===== src/rtl/spi_byte_rx.sv =====
// SPI mode-0 slave byte receiver for the LED-cube host link.
// All pins are resynchronised into clk_in; each completed byte yields a one-cycle strobe.
module spi_byte_rx #(
  parameter int SYNC_STAGES = 2,
  parameter bit MSB_FIRST   = 1'b1
) (
  input  logic       clk_in,
  input  logic       rst_n_in,
  input  logic       spi_sclk_in,
  input  logic       spi_mosi_in,
  input  logic       spi_cs_n_in,
  input  logic       spi_dc_in,
  output logic       byte_rdy_out,
  output logic [7:0] byte_data_out,
  output logic       dc_out
);

  logic [SYNC_STAGES-1:0] sclk_sync_r;
  logic [SYNC_STAGES-1:0] mosi_sync_r;
  logic [SYNC_STAGES-1:0] cs_sync_r;
  logic [SYNC_STAGES-1:0] dc_sync_r;

  logic       sclk_s;
  logic       mosi_s;
  logic       cs_s;
  logic       dc_s;
  logic       sclk_d_r;
  logic       rise_s;
  logic       take_s;
  logic       complete_s;
  logic       dc_next_s;
  logic       dc_shadow_r;
  logic [7:0] shift_next_s;
  logic [7:0] shift_r;
  logic [2:0] bit_cnt_r;
  logic       byte_rdy_r;
  logic [7:0] byte_data_r;
  logic       dc_r;

  // Equal-depth synchronisers keep SCK, MOSI, CS_N and DC aligned; CS_N idles deselected.
  always_ff @(posedge clk_in or negedge rst_n_in) begin
    if (!rst_n_in) begin
      sclk_sync_r <= '0;
      mosi_sync_r <= '0;
      cs_sync_r   <= '1;
      dc_sync_r   <= '0;
    end else begin
      sclk_sync_r <= {sclk_sync_r[SYNC_STAGES-2:0], spi_sclk_in};
      mosi_sync_r <= {mosi_sync_r[SYNC_STAGES-2:0], spi_mosi_in};
      cs_sync_r   <= {cs_sync_r[SYNC_STAGES-2:0], spi_cs_n_in};
      dc_sync_r   <= {dc_sync_r[SYNC_STAGES-2:0], spi_dc_in};
    end
  end

  assign sclk_s = sclk_sync_r[SYNC_STAGES-1];
  assign mosi_s = mosi_sync_r[SYNC_STAGES-1];
  assign cs_s   = cs_sync_r[SYNC_STAGES-1];
  assign dc_s   = dc_sync_r[SYNC_STAGES-1];
  assign rise_s = sclk_s & ~sclk_d_r;

  // Previous synchronised SCK for rising-edge detection.
  always_ff @(posedge clk_in or negedge rst_n_in) begin
    if (!rst_n_in) begin
      sclk_d_r <= 1'b0;
    end else begin
      sclk_d_r <= sclk_s;
    end
  end

  // Bit acceptance; a counter still at 7 while CS has just risen lets the last bit complete.
  always_comb begin
    complete_s   = 1'b0;
    take_s       = 1'b0;
    shift_next_s = shift_r;
    dc_next_s    = dc_shadow_r;
    if (rise_s) begin
      complete_s = (bit_cnt_r == 3'd7);
      take_s     = ~cs_s | complete_s;
    end else begin
      complete_s = 1'b0;
      take_s     = 1'b0;
    end
    if (take_s) begin
      if (MSB_FIRST) begin
        shift_next_s = {shift_r[6:0], mosi_s};
      end else begin
        shift_next_s = {mosi_s, shift_r[7:1]};
      end
      dc_next_s = dc_s;
    end else begin
      shift_next_s = shift_r;
      dc_next_s    = dc_shadow_r;
    end
  end

  // Shift register, DC shadow and bit counter.
  always_ff @(posedge clk_in or negedge rst_n_in) begin
    if (!rst_n_in) begin
      shift_r     <= 8'h00;
      dc_shadow_r <= 1'b0;
      bit_cnt_r   <= 3'd0;
    end else begin
      shift_r     <= shift_next_s;
      dc_shadow_r <= dc_next_s;
      if (cs_s) begin
        bit_cnt_r <= 3'd0;
      end else if (rise_s) begin
        bit_cnt_r <= bit_cnt_r + 3'd1;
      end else begin
        bit_cnt_r <= bit_cnt_r;
      end
    end
  end

  // Completed byte and DC are captured once and held until the next byte.
  always_ff @(posedge clk_in or negedge rst_n_in) begin
    if (!rst_n_in) begin
      byte_rdy_r  <= 1'b0;
      byte_data_r <= 8'h00;
      dc_r        <= 1'b0;
    end else begin
      byte_rdy_r <= complete_s;
      if (complete_s) begin
        byte_data_r <= shift_next_s;
        dc_r        <= dc_next_s;
      end else begin
        byte_data_r <= byte_data_r;
        dc_r        <= dc_r;
      end
    end
  end

  assign byte_rdy_out  = byte_rdy_r;
  assign byte_data_out = byte_data_r;
  assign dc_out        = dc_r;

endmodule


===== config.mk =====
export PLATFORM = asap7
export DESIGN_NAME = spi_byte_rx
export DESIGN_NICKNAME = d
export VERILOG_FILES = /design/src/rtl/spi_byte_rx.sv
export SDC_FILE = /design/constraint.sdc
export NUM_CORES = 1
export LEC_CHECK = 0
export BUFFER_PORTS_ARGS = -buffer_cell BUFx4_ASAP7_75t_R
export CAP_MARGIN = 25
export CORE_AREA = 1.5 1.5 8.4 8.6
export CORNER = WC
export DETAILED_ROUTE_END_ITERATION = 16
export DIE_AREA = 0 0 9.9 10.1
export SYNTH_ARGS = -nofsm -noshare
export SYNTH_HDL_FRONTEND = slang
export SYNTH_SLANG_ARGS = --single-unit

===== constraint.sdc =====
# times in ps, capacitances in fF
create_clock -name clk_in -period 320 [get_ports clk_in]
set_clock_uncertainty 15 [all_clocks]
set_input_delay 64 -clock clk_in [delete_from_list [all_inputs] [get_ports clk_in]]
set_output_delay 64 -clock clk_in [all_outputs]
set_load 2 [all_outputs]

* Yosys cells after proc, flatten, opt, wreduce, memory -nomap -nowiden
Cells that the tools add are included.
** Word-level totals
- Flip-flop bits (word level) :: 31
- Output and inout port bits :: 10
** Operators by class
- $add $sub $neg :: 1
- Eq/ne operators :: 1
- Muxes and demuxes :: 6
- Bitwise gates (word level) :: 4
- Reduce and logical (&&, ||, !) cells :: 1
** Operator list (number)
- $mux W8 :: 1
- $mux W3 :: 2
- $add A3 B1 Y3 const B :: 1
- $eq A3 B3 Y1 const B :: 1
- $mux W1 :: 3
- $not A1 Y1 :: 2
- $reduce_bool A2 Y1 :: 1
- $and A1 B1 Y1 :: 1
- $or A1 B1 Y1 :: 1

* Depth between registers and ports, before layout
Gate-level depths: netlist of run 1.
- Depth after elaboration :: 4
- Gate-level depth with buffers :: 4
- Depth with buffers taken out :: 3

* Worst setup path before layout of run 1
Ideal clock, no wire load.
- Path type :: register to register
- Start :: register bit_cnt_r[0]
- End :: register byte_data_r[0] (netlist: byte_data_out[0])
- Arrival time :: 296.0 ps
- Required time :: 267.9 ps
- Setup slack :: -28.2 ps
- Cell stages (with the launch flop) :: 5
- Period minus slack after synthesis :: 348.2 ps
- Cell sequence :: DFFASRHQNx1 -> OR3x1 -> OR3x1 -> BUFx6f -> AOI21x1
** Between the ends
- Longest elaborated chain between the ends :: 4
** RTL lines
- start: declaration :: RTL line 35 : logic [2:0] bit_cnt_r;
- start signal: assignment :: RTL line 108 : bit_cnt_r <= bit_cnt_r + 3'd1;
- start signal: assignment :: RTL line 110 : bit_cnt_r <= bit_cnt_r;
- $eq A3 B3 Y1 (*) :: RTL line 77 : complete_s = (bit_cnt_r == 3'd7);
- $or A1 B1 Y1 :: RTL line 78 : take_s = ~cs_s | complete_s;
- $mux W1 :: RTL line 76 : if (rise_s) begin
- $mux W8 :: RTL line 83 : if (take_s) begin
- end signal: assignment :: RTL line 124 : byte_data_r <= shift_next_s;
- end signal: assignment :: RTL line 127 : byte_data_r <= byte_data_r;
- end: declaration :: RTL line 37 : logic [7:0] byte_data_r;
Mark *: on every way between the ends. The rest lies on a longest branch, timed or not.
A chain may end at the register's enable or synchronous reset.

* Worst setup path after layout of run 1
- Start :: register dc_r (netlist: dc_out)
- End :: output dc_out
** RTL lines
- start: declaration :: RTL line 38 : logic dc_r;
- start signal: assignment :: RTL line 125 : dc_r <= dc_next_s;
- start signal: assignment :: RTL line 128 : dc_r <= dc_r;
- end: declaration :: RTL line 15 : output logic dc_out
No word-level cell between the ends.

==> flow_metrics.env, run 1 <==
export IMPL_status="finished, final reports clean"
export IMPL_coreArea_um2=46.3
export IMPL_port_buffers=15
export IMPL_path_clk_slew_ps=39
export IMPL_die_w_um=9.90
export IMPL_hold_class="in2reg"
export IMPL_rsz0062_at_grt="true"
export IMPL_place_gp_congestion=0.489
export IMPL_antenna_left=0
export IMPL_grt_use_total=0.0373
export IMPL_required_ps=241
export IMPL_rr_endpoint="byte_data_out[0]$_DFFE_PN0P_"
export IMPL_die_area_um2=100
export IMPL_crit_end="dc_out"
export IMPL_path_max_fanout=2
export IMPL_via_count=1155
export IMPL_drv_cap=0
export IMPL_report_final_slew_viol_count=0
export IMPL_synth_area_leaders="DFFASRHQNx1, AOI21x1, AOI22x1"
export IMPL_syn_inst=103
export IMPL_setup_viol=0
export IMPL_first_global_vias=1053
export IMPL_synthesis_area_um2=18.0
export IMPL_die_y_um=10.1
export IMPL_finalHoldViolations=0
export IMPL_vias_per_cell=5.27
export IMPL_post_dp_cell_area_um2=22.2
export IMPL_ys_ff_latch=29
export IMPL_synthMostInstantiatedCell="DFFASRHQNx1"
export IMPL_ir_drop_mv=1.25
export IMPL_r2r_start="bit_cnt_r[2]$_DFFE_PN0P_"
export IMPL_io_pin_count=16
export IMPL_clock_path_buffers=2
export IMPL_critPathLaunchType="register"
export IMPL_period_minus_slack_ps=311
export IMPL_num_rows=25
export IMPL_async_flop_share=1.00
export IMPL_overflow=0
export IMPL_crit_type="reg2out"
export IMPL_cts_buffers_inserted=5
export IMPL_min_path_cells=2
export IMPL_startpoint="dc_out$_DFFE_PN0P_"
export IMPL_m2_usage=0.0743
export IMPL_avgSynthCellArea_um2=0.174
export IMPL_hpwl_um=200
export IMPL_synth_common_cells="DFFASRHQNx1, INVx1, AND3x1"
export IMPL_yosysSeqAreaShare=0.612
export IMPL_m4_usage=0.0210
export IMPL_htree_levels=2
export IMPL_maxSlewHeadroom=0.662
export IMPL_grt_pass1_wl_um=474
export IMPL_power_leakage_nw=250
export IMPL_grt_m3_usage=0.0739
export IMPL_drive_gt1_frac=0.290
export IMPL_r2r_slack_ps=11
export IMPL_fin_util=0.517
export IMPL_ff2ff_path_depth=4
export IMPL_clock_sinks=29
export IMPL_clk_latency_ps=72
export IMPL_routed_wl_um=275
export IMPL_wl_per_cell_um=1.26
export IMPL_final_area_um2=24.0
export IMPL_finalNetCount=175
export IMPL_tritoncts="built"
export IMPL_area_growth_synth_to_final_pct=33.4
export IMPL_fmax_ghz=3.21
export IMPL_drc=0
export IMPL_synth_top_cell_area_share=0.612
export IMPL_worst_slew_pin_slew_ps=108
export IMPL_fin_crit_sh=0.973
export IMPL_synth_ff_type="DFFASRHQNx1"
export IMPL_powerDensity_mw_per_mm2=5860
export IMPL_yosysWarningCount=1
export IMPL_synth_area_leader_cell="DFFASRHQNx1"
export IMPL_start_util=0.388
export IMPL_fin_ws_ps=8.65
export IMPL_synth_cell_types=17
export IMPL_grt_max_degree=30
export IMPL_arrival_ps=232
export IMPL_n_antenna_cell=0
export IMPL_first_pass_iters=3
export IMPL_top_usage_layer="M2"
export IMPL_p_total_w=0.000140
export IMPL_root_buffer="BUFx2"
export IMPL_endpoint_kind="output port"
export IMPL_first_iter_violations=18
export IMPL_place_ws_ps=1.20
-- registers in the layout (all words and copies together) (netlist names) --
name           flops
byte_rdy_out       1
sclk_sync_r        2
byte_data_out      8
dc_out             1
shift_r            7
mosi_sync_r        2
cs_sync_r          2
dc_sync_r          2
bit_cnt_r          3
sclk_d_r           1
-- power by group --
group | leakage [nW] | internal [W] | switching [W] | total, W
clock network | 8.96 | 0.0000230 | 0.0000254 | 0.0000484
logic | 176 | 0.00000743 | 0.00000999 | 0.0000176
registers | 65.5 | 0.0000689 | 0.00000541 | 0.0000744
-- how the worst min path moves through the flow --
| stage | startpoint | end | slack, ps |
|---|---|---|---|
| 4_1_cts | spi_mosi_in | mosi_sync_r[0]$_DFF_PN0_ | 7 |
| 3_5_place_dp | dc_sync_r[0]$_DFF_PN0_ | dc_sync_r[1]$_DFF_PN0_ | 53 |
| 6_report | spi_mosi_in | mosi_sync_r[0]$_DFF_PN0_ | 11 |
| 5_1_grt | spi_mosi_in | mosi_sync_r[0]$_DFF_PN0_ | 2 |
| 3_3_place_gp | dc_sync_r[0]$_DFF_PN0_ | dc_sync_r[1]$_DFF_PN0_ | 52 |
| 2_1_floorplan | rst_n_in | cs_sync_r[0]$_DFF_PN1_ | 6 |
-- critical path, stage by stage (launching register included) --
cell         delay (ps)
DFFASRHQNx1         106
INVx1                26
BUFx6f               29
-- metal layers --
metal | vias up | routed length, um
M7 | - | 0
M6 | 0 | 0
M5 | 0 | 9
M4 | 11 | 21
M3 | 43 | 139
M2 | 655 | 104
M1 | 446 | -
-- cell families after synthesis --
| family | synth area share |
|---|---|
| compound gates | 0.159 |
| other cells | 0.00244 |
| flops | 0.612 |
| simple gates | 0.143 |
| buf+inv | 0.0836 |
-- cell usage in the layout, fill, tap and decap left out --
master,instances
NOR2x1,1
AND3x1,10
AOI21x1,9
AO31x2,2
BUFx8,1
AND4x1,9
OR3x1,3
OR4x2,1
BUFx4,13
AO211x2,1
AO21x1,1
BUFx2,26
NAND2x2,1
DFFASRHQNx1,29
BUFx3,1
BUFx6f,2
INVx1,21
TIEHIx1,29
BUFx4f,1
NOR3x1,1
AOI22x1,7
-- what timing repair did --
| item | in CTS | in global routing |
|---|---|---|
| setup buffers | 2 | 7 |
| hold endpoints to repair | 31 | 0 |
| pin swaps | 1 | 0 |
| hold buffers | 5 | 0 |
| endpoints found under the setup margin | 10 | 11 |
| resized for setup | 0 | 4 |
-- through the flow --
stage	TNS (ps)	hold slack (ps)	instances
after global routing	-7.56	2.36	219
after detailed placement	0	52.7	198
final	0	11.2	219
after floorplan	-368	6.16	131
after global placement	0	52.2	198
after CTS	0	6.99	212
-- cell type report --
cell class                      count  area (um^2)
Multi-Input combinational cell     46         5.42
Tie cell                           29         1.27
Sequential cell                    29         11.0
Timing Repair Buffer               37         3.28
Inverter                           21        0.919
Tap cell                           50         1.46
Fill cell                         244         22.3
Clock buffer                        7        0.612
Note: power is estimated with default switching activity, not from simulation.
==> run 2: changes to the inputs <==
--- a/config.mk
+++ b/config.mk
@@ -7,10 +7,13 @@
 export LEC_CHECK = 0
 export BUFFER_PORTS_ARGS = -buffer_cell BUFx4_ASAP7_75t_R
 export CAP_MARGIN = 25
-export CORE_AREA = 1.5 1.5 8.4 8.6
+export CELL_PAD_IN_SITES_DETAIL_PLACEMENT = 1
+export CELL_PAD_IN_SITES_GLOBAL_PLACEMENT = 2
+export CORE_AREA = 1.5 1.5 7.4 10.5
 export CORNER = WC
 export DETAILED_ROUTE_END_ITERATION = 16
-export DIE_AREA = 0 0 9.9 10.1
+export DIE_AREA = 0 0 8.9 12
+export PLACE_DENSITY_LB_ADDON = 0.1
 export SYNTH_ARGS = -nofsm -noshare
 export SYNTH_HDL_FRONTEND = slang
 export SYNTH_SLANG_ARGS = --single-unit
==> run 2 against run 1 <==
The flow now finishes with violations (negative setup slack). Count of clock-buffer cells in the layout unchanged. Global-route usage increased by 0.12 points. Total power increased by 12%. Combinational power increased by 5%. Sequential share of layout area decreased by 2.9 points. Worst hold slack got worse by 6.0 ps. Critical path type is now reg2reg. Largest power group unchanged. Highest routed layer unchanged.
==> flow_metrics.env, run 2 (synthesized netlist as in run 1, its figures left out) <==
export IMPL_place_gp_congestion=0.471
export IMPL_hold_class="in2async"
export IMPL_violations="negative setup slack"
export IMPL_drive_gt1_frac=0.333
export IMPL_clock_sinks=29
export IMPL_via_count=1194
export IMPL_critical_path_max_stage_delay_ps=103
export IMPL_powerDensity_mw_per_mm2=6140
export IMPL_crit_path_frequent_cell="OR3x1"
export IMPL_vias_per_cell=4.89
export IMPL_crit_slowest_cell="DFFASRHQNx1"
export IMPL_die_area_um2=107
export IMPL_grt_use_total=0.0386
export IMPL_critPathLaunchType="register"
export IMPL_first_pass_iters=3
export IMPL_fin_ws_ps=-7.99
export IMPL_finalNetCount=185
export IMPL_port_buffers=15
export IMPL_path_max_fanout=10
export IMPL_cts_buffers_inserted=5
export IMPL_place_ws_ps=-3.20
export IMPL_wl_per_cell_um=1.29
export IMPL_path_clk_slew_ps=46
export IMPL_htree_levels=2
export IMPL_tritoncts="built"
export IMPL_endpoint_kind="register"
export IMPL_final_area_um2=25.6
export IMPL_report_final_slew_viol_count=0
export IMPL_crit_type="reg2reg"
export IMPL_coreArea_um2=50.9
export IMPL_critical_path_cell_chain="OR3x1 > OR3x1 > BUFx6f > AOI21x1"
export IMPL_io_pin_count=16
export IMPL_num_rows=32
export IMPL_largest_reg_flops=8
export IMPL_start_util=0.353
export IMPL_clock_path_buffers=2
export IMPL_antenna_left=0
export IMPL_drc=0
export IMPL_first_global_vias=1192
export IMPL_holdWs_ps=5.19
export IMPL_power_leakage_nw=279
export IMPL_fin_crit_sh=1.02
export IMPL_required_ps=352
export IMPL_hpwl_um=221
export IMPL_post_dp_cell_area_um2=22.7
export IMPL_worst_slew_pin_slew_ps=109
export IMPL_die_w_um=8.90
export IMPL_most_common_layout_cells="BUFx2, DFFASRHQNx1, TIEHIx1"
export IMPL_setup_viol=10
export IMPL_nFillCells=346
export IMPL_ir_drop_mv=3.17
export IMPL_n_antenna_cell=0
export IMPL_die_y_um=12
export IMPL_rsz0062_at_grt="true"
export IMPL_arrival_ps=360
export IMPL_grt_max_degree=30
export IMPL_grt_pass1_wl_um=531
export IMPL_first_iter_violations=5
export IMPL_period_minus_slack_ps=328
export IMPL_maxSlewHeadroom=0.659
export IMPL_area_growth_synth_to_final_pct=42.3
export IMPL_clk_latency_ps=75
export IMPL_drv_cap=0
export IMPL_overflow=0
export IMPL_status="finished, violations left"
export IMPL_root_buffer="BUFx2"
export IMPL_fmax_ghz=3.05
export IMPL_final_common_cell="BUFx2"
export IMPL_routed_wl_um=315
export IMPL_finalHoldViolations=0
run 2: changes by cell type in the layout (fill, tap and decap cells not counted), sizes merged:
cell | previous run | this run
BUF | 44 | 54
INV | 21 | 22
run 2: worst paths after layout:
path / from / to / slack [ps] / cells past startpoint
max reg2reg: bit_cnt_r[0]$_DFFE_PN0P_ / byte_data_out[0]$_DFFE_PN0P_ / -8 / 4
max in group asynchronous: rst_n_in / cs_sync_r[0]$_DFF_PN1_ / 213 / 2
min: rst_n_in / bit_cnt_r[2]$_DFFE_PN0P_ / 5 / 2
max: bit_cnt_r[0]$_DFFE_PN0P_ / byte_data_out[0]$_DFFE_PN0P_ / -8 / 4
min reg2reg: sclk_sync_r[0]$_DFF_PN0_ / sclk_sync_r[1]$_DFF_PN0_ / 48 / 1
min in group clk_in: spi_sclk_in / sclk_sync_r[0]$_DFF_PN0_ / 31 / 3
run 2: worst max-delay path, delay by kind of cell, from the launching register on:
kind | cells | cell delay [ps]
simple gates | 2 | 119
flops | 1 | 103
buf+inv | 1 | 38
compound gates | 1 | 22
run 2: final cells by class:
cell class | instances | area, um^2 | share of cell area
clock inverters | 1 | 0.0875 | 0.00342
multi-input cells | 46 | 5.42 | 0.212
tie cells | 29 | 1.27 | 0.0496
flip-flops and latches | 29 | 11.0 | 0.430
inverters | 21 | 0.919 | 0.0359
repair buffers | 47 | 4.23 | 0.165
clock buffers | 7 | 0.773 | 0.0302
well taps | 64 | 1.87 | 0.0730
run 2: through the flow:
step	cells	util	total power [W]	TNS (ps)
final	244	0.503	0.000157	-47.2
after global routing	244	0.503	0.000163	-107
after CTS	234	0.483	0.000157	-55.9
after detailed placement	212	0.446	0.0000928	-5.02
after global placement	212	0.446	0.0000926	0
after floorplan	131	-	0.0000881	-368
run 2: per-layer routing:
metal / GRT usage / up-vias / wire length (um)
M1: - / 467 / -
M4: 0.0213 / 11 / 20
M5: 0.0140 / 0 / 9
M2: 0.0683 / 684 / 110
M3: 0.0838 / 32 / 174
M7: 0 / - / 0
M6: 0 / 0 / 0
run 2: what timing repair did:
| item | 4_1_cts | 5_1_grt |
|---|---|---|
| gates resized for setup | 0 | 14 |
| endpoints found under the setup margin | 19 | 25 |
| endpoints found under the hold margin | 33 | 4 |
| setup buffers | 9 | 6 |
| hold buffers | 5 | 4 |
| pin swaps | 0 | 0 |
run 2: power by group:
group	total [W]	internal (W)	switching, W	leakage (nW)
registers	0.0000743	0.0000688	0.00000542	65.5
logic	0.0000185	0.00000804	0.0000103	199
clock network	0.0000642	0.0000341	0.0000300	14.6
